**src/rtl/bin_to_bcd_digits.sv**
```systemverilog
// Sequential binary-to-BCD converter (double dabble, one input bit per clock).
// Optional leading-zero flags are built when LEADING_ZERO_BLANK_EN is defined.
module bin_to_bcd_digits #(
    parameter int IN_WIDTH = 8,
    parameter int DIGITS   = 3
) (
    input  logic                  clk,
    input  logic                  rst_n,
    input  logic                  start,
    input  logic [IN_WIDTH-1:0]   bin_in,
    output logic                  busy,
    output logic                  done,
    output logic [4*DIGITS-1:0]   bcd_out,
    output logic                  overflow,
    output logic [DIGITS-1:0]     blank
);

    localparam int BW = 4 * DIGITS;
    localparam int CW = (IN_WIDTH > 1) ? $clog2(IN_WIDTH) : 1;
    localparam logic [CW-1:0] LAST_CNT = CW'(IN_WIDTH - 1);

    generate
        if (IN_WIDTH < 1 || DIGITS < 1) begin : g_bad_param
            $error("bin_to_bcd_digits: IN_WIDTH and DIGITS must both be at least 1");
        end
    endgenerate

    typedef enum logic {
        IDLE  = 1'b0,
        SHIFT = 1'b1
    } state_t;

    state_t                state;
    logic [IN_WIDTH-1:0]   shreg;
    logic [BW-1:0]         scratch;
    logic [CW-1:0]         cnt;
    logic                  sticky;

    logic [BW-1:0]         adj;
    logic [BW-1:0]         scratch_nxt;
    logic [IN_WIDTH-1:0]   shreg_nxt;
    logic                  top_bit;
    logic                  last;

    // Add-3 is a plain 4-bit add per nibble; a nibble >= 5 never exceeds 12,
    // so no carry ever crosses into the next digit.
    always_comb begin
        adj = '0;
        for (int i = 0; i < DIGITS; i++) begin
            if (scratch[4*i +: 4] >= 4'd5) begin
                adj[4*i +: 4] = scratch[4*i +: 4] + 4'd3;
            end else begin
                adj[4*i +: 4] = scratch[4*i +: 4];
            end
        end
    end

    always_comb begin
        top_bit     = adj[BW-1];
        scratch_nxt = {adj[BW-2:0], shreg[IN_WIDTH-1]};
        shreg_nxt   = shreg << 1;
        last        = (cnt == LAST_CNT);
    end

    always_ff @(posedge clk or negedge rst_n) begin
        if (!rst_n) begin
            state    <= IDLE;
            shreg    <= '0;
            scratch  <= '0;
            cnt      <= '0;
            sticky   <= 1'b0;
            busy     <= 1'b0;
            done     <= 1'b0;
            bcd_out  <= '0;
            overflow <= 1'b0;
        end else begin
            done <= 1'b0;
            case (state)
                IDLE: begin
                    if (start) begin
                        shreg   <= bin_in;
                        scratch <= '0;
                        cnt     <= '0;
                        sticky  <= 1'b0;
                        busy    <= 1'b1;
                        state   <= SHIFT;
                    end
                end
                SHIFT: begin
                    scratch <= scratch_nxt;
                    shreg   <= shreg_nxt;
                    cnt     <= cnt + 1'b1;
                    sticky  <= sticky | top_bit;
                    if (last) begin
                        // Results publish on the final shift edge, so the
                        // done cycle is already idle and can accept a new start.
                        bcd_out  <= scratch_nxt;
                        overflow <= sticky | top_bit;
                        done     <= 1'b1;
                        busy     <= 1'b0;
                        state    <= IDLE;
                    end
                end
                default: begin
                    busy  <= 1'b0;
                    state <= IDLE;
                end
            endcase
        end
    end

`ifdef LEADING_ZERO_BLANK_EN
    logic [DIGITS-1:0] blank_nxt;
    logic              higher_zero;

    // Digit 0 is never flagged so that a value of zero still shows one "0".
    always_comb begin
        blank_nxt   = '0;
        higher_zero = 1'b1;
        for (int i = DIGITS - 1; i >= 1; i--) begin
            higher_zero  = higher_zero & (scratch_nxt[4*i +: 4] == 4'd0);
            blank_nxt[i] = higher_zero;
        end
    end

    always_ff @(posedge clk or negedge rst_n) begin
        if (!rst_n) begin
            blank <= '0;
        end else if (state == SHIFT && last) begin
            blank <= blank_nxt;
        end
    end
`else
    assign blank = '0;
`endif

endmodule

```
**config.mk**
```make
export PLATFORM = ihp-sg13g2
export DESIGN_NAME = bin_to_bcd_digits
export DESIGN_NICKNAME = d
export VERILOG_FILES = /design/src/rtl/bin_to_bcd_digits.sv
export SDC_FILE = /design/constraint.sdc
export NUM_CORES = 1
export LEC_CHECK = 0
export BUFFER_PORTS_ARGS = -buffer_cell sg13g2_buf_2
export CORE_MARGIN = 20
export CORE_UTILIZATION = 51
export DETAILED_ROUTE_END_ITERATION = 6
export MAX_ROUTING_LAYER = Metal4
export PLACE_DENSITY = 0.77
export SLEW_MARGIN = 20
export SYNTH_ARGS = -nofsm -noshare
export SYNTH_HDL_FRONTEND = slang
export SYNTH_SLANG_ARGS = --single-unit
```
**constraint.sdc**
```tcl
create_clock -name clk -period 0.9 [get_ports clk]
set_clock_uncertainty 0.1 [all_clocks]
set_input_delay 0.09 -clock clk [delete_from_list [all_inputs] [get_ports clk]]
set_output_delay 0.09 -clock clk [all_outputs]
set_load 0.005 [all_outputs]
```
**ihp-sg13g2_excerpts/config.mk**
```make
# From ihp-sg13g2/config.mk (excerpt)
# The design's config.mk overrides what is set with ?=.
export DONT_USE_CELLS += \
sg13g2_lgcp_1 \
sg13g2_sighold \
sg13g2_slgcp_1 \
sg13g2_dfrbp_2
export IO_PLACER_V ?= Metal2
export IO_PLACER_H ?= Metal3
export MIN_ROUTING_LAYER    ?= Metal2
export MAX_ROUTING_LAYER    ?= Metal5
```
**ihp-sg13g2_excerpts/tech.lef**
```lef
# From ihp-sg13g2/lef/sg13g2_tech.lef (excerpt)
LAYER Metal2
  TYPE ROUTING ;
  DIRECTION VERTICAL ;
  PITCH 0.48 ;
  WIDTH 0.20 ;
END Metal2
LAYER Metal3
  TYPE ROUTING ;
  DIRECTION HORIZONTAL ;
  PITCH 0.42 ;
  WIDTH 0.20 ;
END Metal3
LAYER Metal4
  TYPE ROUTING ;
  DIRECTION VERTICAL ;
  PITCH 0.48 ;
  WIDTH 0.20 ;
END Metal4
LAYER Metal5
  TYPE ROUTING ;
  DIRECTION HORIZONTAL ;
  PITCH 0.42 ;
  WIDTH 0.20 ;
END Metal5
# From ihp-sg13g2/lef/sg13g2_stdcell.lef (excerpt)
SITE CoreSite
  CLASS CORE ;
  SIZE 0.48 BY 3.78 ;
END CoreSite
```
**ihp-sg13g2_excerpts/setRC.tcl**
```tcl
# From ihp-sg13g2/setRC.tcl (excerpt)
# kohm/um and pF/um, for estimates until the routed wires are extracted.
set_layer_rc -layer Metal2 -resistance 2.53519E-03 -capacitance 1.69121E-04
set_layer_rc -layer Metal3 -resistance 1.54329E-03 -capacitance 1.82832E-04
set_layer_rc -layer Metal4 -resistance 6.31424E-04 -capacitance 1.66454E-04
set_layer_rc -layer Metal5 -resistance 6.84051E-04 -capacitance 8.57431E-05
set_wire_rc -signal -resistance 2.07259E-03 -capacitance 1.73072E-04
set_wire_rc -clock -resistance 2.48603E-03 -capacitance 1.44812E-04
```
**ihp-sg13g2_excerpts/cells.lib**
```liberty
/* Excerpt of the cell library that the flow read, with its values unchanged. Cells: for some kinds
   of gate, the type with the most total area after synthesis of run 1. It also covers part of the
   worst setup path after synthesis of run 1. Some of that path's arcs have their delay table, with
   only the index points near the path's slews and loads. Further tables are examples, with their
   first few index points only. Everything else is left out. */
/* ihp-sg13g2/lib/sg13g2_stdcell_typ_1p20V_25C.lib */
library (sg13g2_stdcell_typ_1p20V_25C) {
  delay_model : table_lookup;
  capacitive_load_unit (1,pf);
  leakage_power_unit : "1pW";
  time_unit : "1ns";
  voltage_unit : "1V";
  nom_temperature : 25;
  nom_voltage : 1.2;
  operating_conditions (sg13g2_stdcell_typ_1p20V_25C) {
    process : 1;
    temperature : 25;
    voltage : 1.2;
  }
  lu_table_template (TIMING_DELAY_7x7ds1) {
    variable_1 : input_net_transition;
    variable_2 : total_output_net_capacitance;
  }
  power_lut_template (passive_POWER_7x1ds1) {
    variable_1 : input_transition_time;
  }
  cell (sg13g2_buf_4) {
    area : 14.5152;
    pin (X) {
      direction : "output";
      function : "A";
      timing () {
        related_pin : "A";
        timing_sense : positive_unate;
        timing_type : combinational;
        cell_fall (TIMING_DELAY_7x7ds1) {
          index_1 ("0.0186, 0.0966, 0.174");
          index_2 ("0.001, 0.0936");
          values ( \
            "0.0624446, 0.126646", \
            "0.0998451, 0.165055", \
            "0.124525, 0.191821" \
          );
        }
      }
    }
    pin (A) {
      direction : "input";
      capacitance : 0.00370215;
    }
  }
  cell (sg13g2_dfrbpq_1) {
    area : 48.9888;
    cell_leakage_power : 510.516;
    pin (Q) {
      direction : "output";
      function : "IQ";
      timing () {
        related_pin : "CLK";
        timing_sense : non_unate;
        timing_type : rising_edge;
        cell_rise (TIMING_DELAY_7x7ds1) {
          index_1 ("0.0186, 0.0966");
          index_2 ("0.001, 0.0234");
          values ( \
            "0.156312, 0.221556", \
            "0.193883, 0.259702" \
          );
        }
      }
    }
    pin (CLK) {
      direction : "input";
      capacitance : 0.00276968;
      internal_power () {
        rise_power (passive_POWER_7x1ds1) {
          index_1 ("0.0186, 0.0966");
          values ( \
            "0.0110468, 0.0106605" \
          );
        }
      }
    }
    pin (D) {
      direction : "input";
      capacitance : 0.00141962;
    }
    pin (RESET_B) {
      direction : "input";
      capacitance : 0.00508666;
    }
    ff (IQ,IQN) {
      clear : "RESET_B'";
      clocked_on : "CLK";
      next_state : "D";
    }
  }
  cell (sg13g2_inv_8) {
    area : 18.144;
    pin (Y) {
      direction : "output";
      function : "!(A)";
      timing () {
        related_pin : "A";
        timing_sense : negative_unate;
        timing_type : combinational;
        cell_rise (TIMING_DELAY_7x7ds1) {
          index_1 ("0.0186, 0.0966");
          index_2 ("0.001, 0.1872, 0.312");
          values ( \
            "0.0163317, 0.0846279, 0.12808", \
            "0.0300496, 0.127015, 0.172225" \
          );
        }
      }
    }
    pin (A) {
      direction : "input";
      capacitance : 0.0224507;
    }
  }
  cell (sg13g2_nand2_1) {
    area : 7.2576;
    cell_leakage_power : 81.2456;
    pin (Y) {
      direction : "output";
      function : "!(A*B)";
    }
    pin (A) {
      direction : "input";
      capacitance : 0.00288593;
    }
    pin (B) {
      direction : "input";
      capacitance : 0.00297812;
    }
  }
  cell (sg13g2_nand4_1) {
    area : 10.8864;
    pin (Y) {
      direction : "output";
      function : "!(A*B*C*D)";
      timing () {
        related_pin : "C";
        timing_sense : negative_unate;
        timing_type : combinational;
        cell_fall (TIMING_DELAY_7x7ds1) {
          index_1 ("0.0186, 0.0966");
          index_2 ("0.001, 0.0234, 0.039");
          values ( \
            "0.0791897, 0.257114, 0.379621", \
            "0.10484, 0.287102, 0.410026" \
          );
        }
      }
    }
    pin (A) {
      direction : "input";
      capacitance : 0.00287103;
    }
    pin (B) {
      direction : "input";
      capacitance : 0.00301034;
    }
    pin (C) {
      direction : "input";
      capacitance : 0.00302907;
    }
    pin (D) {
      direction : "input";
      capacitance : 0.00299934;
    }
  }
  cell (sg13g2_o21ai_1) {
    area : 9.072;
    cell_leakage_power : 126.64;
    pin (Y) {
      direction : "output";
      function : "!((A1+A2)*B1)";
    }
    pin (A1) {
      direction : "input";
      capacitance : 0.00337155;
    }
    pin (A2) {
      direction : "input";
      capacitance : 0.0033406;
    }
    pin (B1) {
      direction : "input";
      capacitance : 0.00320963;
    }
  }
}
```
; ---- Use of the excerpt's cells after synthesis of run 1
[synth_cell_usage]
columns = lib_cell, n, area_um2
row1 = dfrbpq_1, 40, 1959.6
row2 = o21ai_1, 29, 263.1
row3 = nand2_1, 30, 217.7
row4 = buf_4, 4, 58.1
row5 = inv_8, 1, 18.1
row6 = nand4_1, 1, 10.9
row7 = types not in the excerpt (18), 96, 1006.8
row8 = total, 201, 3534.3

; ---- Cell delays on the worst setup path before layout of run 1
; Ideal clock, no wire load.
[synth_launch]
kind = reg2reg
launch_clock_arrival_ns = 0.0000
[synth_path_arcs]
columns = lib_cell, arc, edges, in_slew_ns, load_pF, cell_delay_ns
row1 = dfrbpq_1, CLK to Q, rise to rise, 0.0000, 0.0180, 0.1967
row2 = nand4_1, C to Y, rise to fall, 0.0824, 0.0036, 0.1208
row3 = buf_4, A to X, fall to fall, 0.0823, 0.0560, 0.1316
row4 = inv_8, A to Y, fall to rise, 0.0576, 0.0320, 0.0370
row5 = mux2_1, S to X, rise to fall, 0.0305, 0.0014, 0.1450
[synth_path_end]
t_arrival_ns = 0.6310
required_ns = 0.6780
slack_ns = 0.0470

==> flow_metrics.tcl, run 1 <==
set metrics [dict create \
    synth_area_leader_cell "dfrbpq_1" \
    holdWs_ns 0.0105 \
    vias_per_cell 5.77 \
    initial_utilization_pct 53.6 \
    final_cell_mix "dfrbpq_1 (37), buf_2 (31), o21ai_1 (29)" \
    critPathKind "flop to flop" \
    clk_pin_slew_ns 0.04 \
    critPathRequiredTime_ns 0.91 \
    grt_pass1_wl_um 9570 \
    start_kind "flop" \
    cts_buffers 9 \
    design.die.area_um2 15200 \
    synth_area_leaders "dfrbpq_1 (55%), o21ai_1 (7.4%), nand2_1 (6.2%), mux2_1 (5.1%), a21oi_1 (3.6%)" \
    wl_um 5970 \
    layoutNonFillerInstCount 264 \
    dp_cells 246 \
    dp_slack_ns -0.0286 \
    dp_hpwl_um 4410 \
    fmax_ghz 1.10 \
    period_share_pct 101 \
    synthToLayoutAreaGrowth_pct 20.4 \
    final_common_cell "dfrbpq_1" \
    fin_ws_ns -0.0119 \
    total_power_mw 6.58 \
    drt_iter0_drc 86 \
    gr-total-overflow 0 \
    avgSynthCellArea_um2 17.6 \
    ys_seq_elements 40 \
    slew_headroom_pct 93.9 \
    wl_per_cell_um 22.6 \
    grt_pass1_vias 1573 \
    cts_tree "done" \
    holdCritPathClass "input port to flop" \
    ys_seq_area_share_pct 55.4 \
    status "complete, but fails checks" \
    yosys_warnings 1 \
    cp_max_fo 7 \
    die_width_um 123 \
    setup_viol 5 \
    tapCellCount 0 \
    clock_path_buffers 2 \
    peakVddDrop_v 0.0163 \
    io_pins 29 \
    core_area_um2 6590 \
    syn_area_um2 3530 \
    p_leak_nw 175 \
    endpoint_kind "flop" \
    root_buffer "buf_4" \
    antenna_left 0 \
    maxCapViolations 0 \
    rsz0062_at_grt "yes" \
    synthesis.instances 201 \
    finalHoldViolCount 0 \
    nets 277 \
    grt_usage_pct 7.93 \
    vias 1524 \
    synth_top_area_share_pct 55.4 \
    first_pass_iters 4 \
    antennaDiodeCount 0 \
    p_per_area_nw_per_um2 1550 \
    antenna_found_initial 0 \
    place_congestion 0.619 \
    violations "negative setup slack" \
    insertion_delay_ns 0.23 \
    drive_gt1_share_pct 25.4 \
    period_minus_slack_ns 0.912 \
    port_buffers 25 \
    die_y_um 123 \
    cts_max_level 3 \
    grt_max_degree 9 \
    row_count 21 \
    arrival_ns 0.92 \
    synth.distinct_cells 24 \
    drv_fanout 0 \
    finalMaxSlewViolations 0 \
    cts_sinks 40 \
    route.detailed.drc 0 \
    synth_flop_cell "dfrbpq_1" \
    tightest_slew_ns 0.152 \
]
-- routing by layer --
metal   GRT usage, %  up-vias  wire length [um]
Metal5             -        -                 0
Metal1             -      832                 -
Metal4             0        0                95
Metal2          14.6      677              3320
Metal3          8.85       15              2560
-- critical path: stages (launching register included) --
cell	delay, ns
dfrbpq_1	0.19
nand4_1	0.17
buf_4	0.14
inv_8	0.04
mux2_1	0.15
-- sequential cells by signal, indices dropped and copies added (netlist names) --
signal    count
bcd_out      12
busy          1
cnt           3
done          1
overflow      1
scratch      12
shreg         8
state         1
sticky        1
-- Yosys cell counts, types with 3 or more instances --
| master | instances |
|---|---|
| xnor2_1 | 5 |
| nor2_1 | 11 |
| inv_1 | 7 |
| nor2b_1 | 6 |
| a21oi_1 | 14 |
| and2_1 | 9 |
| buf_1 | 3 |
| nand2_1 | 30 |
| a22oi_1 | 4 |
| o21ai_1 | 29 |
| dfrbpq_1 | 40 |
| mux2_1 | 10 |
| buf_2 | 5 |
| buf_4 | 4 |
| nand2b_1 | 4 |
| nand3_1 | 10 |
-- final timing paths --
path	startpoint	to	slack [ns]	depth (start not counted)
worst max register to register	cnt[2]	bcd_out[8]	-0.01	4
worst min register to register	bcd_out[10]	bcd_out[10]	0.18	2
max in group asynchronous	rst_n	bcd_out[7]	0.08	4
worst min-delay path	bin_in[5]	shreg[5]	0.01	4
min in group asynchronous	rst_n	shreg[4]	0.38	2
worst max-delay path	cnt[2]	bcd_out[8]	-0.01	4
-- kinds of logic (layout without fill, tap and decap cells) --
family,Yosys count,in the layout,synth area share (%)
and+or+nand+nor,73,73,16.9
AOI/OAI and AO/OA,49,49,13.0
DFF,40,40,55.4
buffers and inverters,23,84,7.29
muxes,10,10,5.13
xor gates and xnor gates,5,5,2.05
other,1,3,0.205
-- repair_timing --
item	in CTS	in global routing
endpoints found under the hold margin	3	4
setup endpoints to repair	11	24
cloned	0	0
resized for setup	1	18
hold buffers	3	1
pin swaps	0	6
setup buffers	3	2
-- power breakdown --
part           internal (mW)  total, mW  switching [mW]
Sequential              3.43       3.78           0.348
Combinational           1.09       2.05           0.961
Clock                  0.366      0.749           0.383
-- metrics by stage --
stage	util, %	area, um^2	TNS, ns
after floorplan	-	3550	0
after global placement	59.9	3950	0
after detailed placement	59.9	3950	-0.121
after CTS	63.1	4160	-0.00201
after global routing	64.6	4260	-0.653
final	64.6	4260	-0.0339
-- cell type report --
| cell class | instances | area [um^2] |
|---|---|---|
| Fill cell | 332 | 2340 |
| Clock buffer | 9 | 131 |
| Sequential cell | 40 | 1970 |
| Inverter | 9 | 63.5 |
| Timing Repair Buffer | 66 | 737 |
| Tie cell | 3 | 21.8 |
| Multi-Input combinational cell | 137 | 1340 |
Power figures use the tool's default switching activity.
==> run 2, diff against run 1 <==
--- a/config.mk
+++ b/config.mk
@@ -7,10 +7,10 @@
 export LEC_CHECK = 0
 export BUFFER_PORTS_ARGS = -buffer_cell sg13g2_buf_2
 export CORE_MARGIN = 20
-export CORE_UTILIZATION = 51
+export CORE_UTILIZATION = 61
 export DETAILED_ROUTE_END_ITERATION = 6
 export MAX_ROUTING_LAYER = Metal4
-export PLACE_DENSITY = 0.77
+export PLACE_DENSITY = 0.87
 export SLEW_MARGIN = 20
 export SYNTH_ARGS = -nofsm -noshare
 export SYNTH_HDL_FRONTEND = slang
==> constraint.sdc (replaced) <==
create_clock -name clk -period 1.1 [get_ports clk]
set_clock_uncertainty 0.1 [all_clocks]
set_input_delay 0.11 -clock clk [delete_from_list [all_inputs] [get_ports clk]]
set_output_delay 0.11 -clock clk [all_outputs]
set_load 0.005 [all_outputs]
==> run 2 against run 1 <==
The flow now finishes without violations. Critical path depth is 2 higher. Die area shrank 11%. Global-route usage rose by 0.29 points. First-iteration DRC count grew 4.7%. Sequential cell count stayed put. Wire length is 7.6% lower. Register-to-register slack gained 0.13 ns. Final area decreased by 8.1%. Worst hold slack improved by 0.0035 ns.
==> flow_metrics.tcl, run 2 (synthesized netlist as in run 1, its figures left out) <==
set metrics [dict create \
    cts_tree "done" \
    period_minus_slack_ns 1.01 \
    critPathMaxStageDelay_ns 0.36 \
    grt_pass1_vias 1431 \
    dpl_cell_area_um2 3750 \
    gr-total-overflow 0 \
    maxCapViolations 0 \
    cts_max_level 3 \
    nets 260 \
    metal4WireLength_um 81 \
    cts_post_setup_buffers_inserted 0 \
    place_congestion 0.623 \
    wl_um 5520 \
    clock_path_buffers 2 \
    top_layer "Metal4" \
    setup_viol 0 \
    first_pass_iters 4 \
    antenna_found_initial 0 \
    insertion_delay_ns 0.22 \
    start_kind "input port" \
    vias 1440 \
    initial_utilization_pct 64.9 \
    design_area_um2 3910 \
    grt_max_degree 9 \
    core_area_um2 5450 \
    fmax_ghz 0.987 \
    design.die.area_um2 13500 \
    critPathTopFamily "buffers and inverters" \
    rsz0062_at_grt "no" \
    antenna_left 0 \
    r2r_setup_slack_ns 0.12 \
    metal2Wirelength_um 3010 \
    cp_max_fo 7 \
    route.detailed.drc 0 \
    totalNegativeSetupSlack_ns 0 \
    cp_cell_sequence "dlygate4sd3_1 -> buf_2 -> inv_2 -> buf_1 -> nand3_1 -> o21ai_1" \
    synthToLayoutAreaGrowth_pct 10.7 \
    grt_pass1_wl_um 8740 \
    arrival_ns 1.01 \
    clk_pin_slew_ns 0.04 \
    grt_usage_pct 8.22 \
    finalMaxSlewViolations 0 \
    layout.area.seq_um2 1960 \
    root_buffer "buf_4" \
    period_share_pct 92.1 \
    final_cell_mix "dfrbpq_1 (40), nand2_1 (30), o21ai_1 (29)" \
    endpoint_kind "flop" \
    row_count 19 \
    vias_per_cell 5.83 \
    tapCellCount 0 \
    tightest_slew_ns 0.240 \
    drv_fanout 0 \
    critPathRequiredTime_ns 1.09 \
    cts_buffers 9 \
    metal3_length_um 2430 \
    p_per_area_nw_per_um2 1300 \
    slew_headroom_pct 90.4 \
    critPathKind "input port to flop" \
    multi_input_area_um2 1310 \
    p_leak_nw 117 \
    dp_cells 236 \
    die_width_um 116 \
    dp_hpwl_um 4230 \
    cts_sinks 40 \
    io_pins 29 \
    antennaDiodeCount 0 \
    top_regs "bcd_out x12, scratch x12, shreg x8" \
    die_y_um 116 \
    drive_gt1_share_pct 15.0 \
    num-fill-cells 266 \
    wl_per_cell_um 22.3 \
    cp.buffers_inverters 4 \
    port_buffers 25 \
    drt_iter0_drc 90 \
    holdCritPathClass "input port to asynchronous set/reset pin" \
    status "finished clean" \
    layoutNonFillerInstCount 247 \
    crit_slowest_cell "dlygate4sd3_1" \
    total_power_mw 5.08 \
    final_common_cell "dfrbpq_1" \
    peakVddDrop_v 0.0217 \
    finalHoldViolCount 0 \
]
==> run 2: report_power, final <==
group	total (mW)	internal [mW]	switching, mW
sequential	3.10	2.80	0.298
clock	0.599	0.299	0.300
combinational	1.38	0.682	0.695
total	5.08	3.78	1.29
==> run 2: path summary, 6_finish.rpt <==
| kind | startpoint | end | cells after the start |
|---|---|---|---|
| worst max register to register | state | overflow | 5 |
| worst min register to register | bcd_out[6] | bcd_out[6] | 2 |
| worst max-delay path | start | cnt[0] | 6 |
| max in group asynchronous | rst_n | cnt[0] | 2 |
| min in group clk | bin_in[7] | shreg[7] | 4 |
| worst min-delay path | rst_n | cnt[2] | 1 |
==> run 2: cell type report <==
cell class / count / area share (%)
Multi-Input combinational cell: 137 / 33.5
Tie cell: 3 / 0.557
Inverter: 9 / 1.62
Sequential cell: 40 / 50.1
Timing Repair Buffer: 49 / 10.9
Clock buffer: 9 / 3.34
==> run 2: timing repair <==
item / CTS / global route
endpoints found under the hold margin: 2 / 0
hold buffers: 2 / 0
setup endpoints to repair: 0 / 0
resized for setup: 0 / 0
==> run 2: worst reg2reg max path: cells and delay by family, from the launching register on <==
kind	cells	stage delay (ns)
flops	1	0.24
compound gates	1	0.04
buf+inv	2	0.28
simple gates	2	0.21
==> run 2: metal layers <==
metal	vias to the layer above	track usage, %
Metal5	-	-
Metal4	0	0
Metal3	13	9.09
Metal2	639	15.3
Metal1	788	-
==> run 2: stage by stage <==
step	hold WS [ns]	utilization [%]	setup slack (ns)
6_report	0.0140	71.8	0.0865
5_1_grt	0.000436	71.8	0.0292
3_3_place_gp	0.172	68.8	0.179
4_1_cts	0.00854	71.8	0.0798
2_1_floorplan	0.107	-	0.247
3_5_place_dp	0.175	68.8	0.131
==> run 3, diff against run 2 <==
--- a/config.mk
+++ b/config.mk
@@ -8,6 +8,7 @@
 export BUFFER_PORTS_ARGS = -buffer_cell sg13g2_buf_2
 export CORE_MARGIN = 20
 export CORE_UTILIZATION = 61
+export CTS_BUF_LIST = sg13g2_buf_16
 export DETAILED_ROUTE_END_ITERATION = 6
 export MAX_ROUTING_LAYER = Metal4
 export PLACE_DENSITY = 0.87
==> run 3 against run 2 <==
Final area increased by 6.3%. Count of clock-buffer cells in the layout unchanged. Sequential cell count unchanged. First-iteration DRC count decreased by 8.9%. Maximum frequency increased by 4.2%. Sequential power about the same. Critical endpoint is now overflow. Largest cell class unchanged. Largest power group unchanged.
==> flow_metrics.tcl, run 3 (synthesized netlist as in run 1, its figures left out) <==
set metrics [dict create \
    grt_max_degree 9 \
    drt_iter0_drc 82 \
    critPathKind "flop to flop" \
    die_y_um 116 \
    antenna_left 0 \
    synthToLayoutAreaGrowth_pct 17.6 \
    nets 258 \
    grt_usage_pct 8.46 \
    place_congestion 0.623 \
    cts_max_level 3 \
    root_buffer "buf_16" \
    top_regs "bcd_out x12, scratch x12, shreg x8" \
    r2r_setup_slack_ns 0.13 \
    holdBufCountCts 0 \
    cts_post_setup_buffers_inserted 0 \
    p_per_area_nw_per_um2 1480 \
    antenna_found_initial 0 \
    holdCritPathClass "input port to flop" \
    metal4_usage_pct 0 \
    tightest_slew_ns 0.240 \
    design_area_um2 4160 \
    metal3_usage_pct 9.22 \
    finalHoldViolCount 0 \
    cts_tree "done" \
    gr-total-overflow 0 \
    row_count 19 \
    peakVddDrop_v 0.00880 \
    drive_gt1_share_pct 15.1 \
    fmax_ghz 1.03 \
    p_leak_nw 113 \
    final_cell_mix "dfrbpq_1 (40), nand2_1 (30), o21ai_1 (29)" \
    core_area_um2 5450 \
    final_common_cell "dfrbpq_1" \
    clk_pin_slew_ns 0.02 \
    cp_max_fo 6 \
    setup_viol 0 \
    busiest_layer "Metal2" \
    gr-usage-metal2_pct 15.9 \
    tapCellCount 0 \
    clock_path_buffers 2 \
    wl_per_cell_um 23.1 \
    postCtsResizedCells 0 \
    antennaDiodeCount 0 \
    port_buffers 25 \
    vias_per_cell 5.98 \
    grt_pass1_wl_um 9030 \
    start_kind "flop" \
    dp_hpwl_um 4230 \
    critPathRequiredTime_ns 1.04 \
    wl_um 5670 \
    insertion_delay_ns 0.16 \
    period_minus_slack_ns 0.973 \
    drv_fanout 0 \
    initial_utilization_pct 64.9 \
    arrival_ns 0.91 \
    finalMaxSlewViolations 0 \
    status "finished clean" \
    die_width_um 116 \
    vias 1465 \
    cts_buffers 9 \
    maxCapViolations 0 \
    design.die.area_um2 13500 \
    grt_pass1_vias 1474 \
    rsz0062_at_grt "no" \
    slew_headroom_pct 90.4 \
    first_pass_iters 4 \
    period_share_pct 88.4 \
    endpoint_kind "flop" \
    cts_sinks 40 \
    route.detailed.drc 0 \
    dpl_cell_area_um2 3750 \
    totalNegativeSetupSlack_ns 0 \
    io_pins 29 \
]
==> run 3: cell count changes in the layout (fill, tap and decap cells not counted), sizes merged <==
cell         change
dlygate4sd3      -2
==> run 3: path summary, 6_finish.rpt <==
check                                start  depth (start not counted)    endpoint
min in group asynchronous            rst_n                          1      cnt[1]
worst max register to register      cnt[0]                          5    overflow
max in group asynchronous            rst_n                          2    shreg[6]
worst max-delay path                cnt[0]                          5    overflow
worst min-delay path             bin_in[0]                          3    shreg[0]
worst min register to register  bcd_out[6]                          2  bcd_out[6]
==> run 3: metal layers <==
metal	routed length, um	part of all wire [%]	vias to the layer above
Metal4	88	1.6	0
Metal2	3120	55	659
Metal1	-	-	788
Metal5	0	0	-
Metal3	2460	43	18
==> run 3: worst max-delay path, cell delays in order (launching register included) <==
cell and delay (ns):
dfrbpq_1 0.22, nand4_1 0.16, buf_4 0.14, buf_1 0.13
nand2_1 0.07, o21ai_1 0.04
==> run 3: where the power goes <==
group	internal [mW]	switching, mW
clock	1.19	0.442
sequential	2.81	0.301
combinational	0.679	0.717
total	4.68	1.46
==> run 3: final cells by class <==
class	instances	area (um^2)
Clock buffer	9	408
Sequential cell	40	1960
Timing Repair Buffer	47	394
Fill cell	229	1290
Inverter	9	63.5
Multi-Input combinational cell	137	1310
Tie cell	3	21.8
==> run 3: metrics by stage <==
| stage | power (mW) | hold slack [ns] | worst slack (ns) | std cells | util [%] |
|---|---|---|---|---|---|
| after floorplan | 4.12 | 0.107 | 0.247 | 203 | - |
| after global placement | 4.44 | 0.172 | 0.179 | 236 | 68.8 |
| after detailed placement | 4.50 | 0.175 | 0.131 | 236 | 68.8 |
| after CTS | 6.17 | 0.0402 | 0.138 | 245 | 76.3 |
| after global routing | 6.42 | 0.0426 | 0.0840 | 245 | 76.3 |
| final | 6.14 | 0.0415 | 0.127 | 245 | 76.3 |
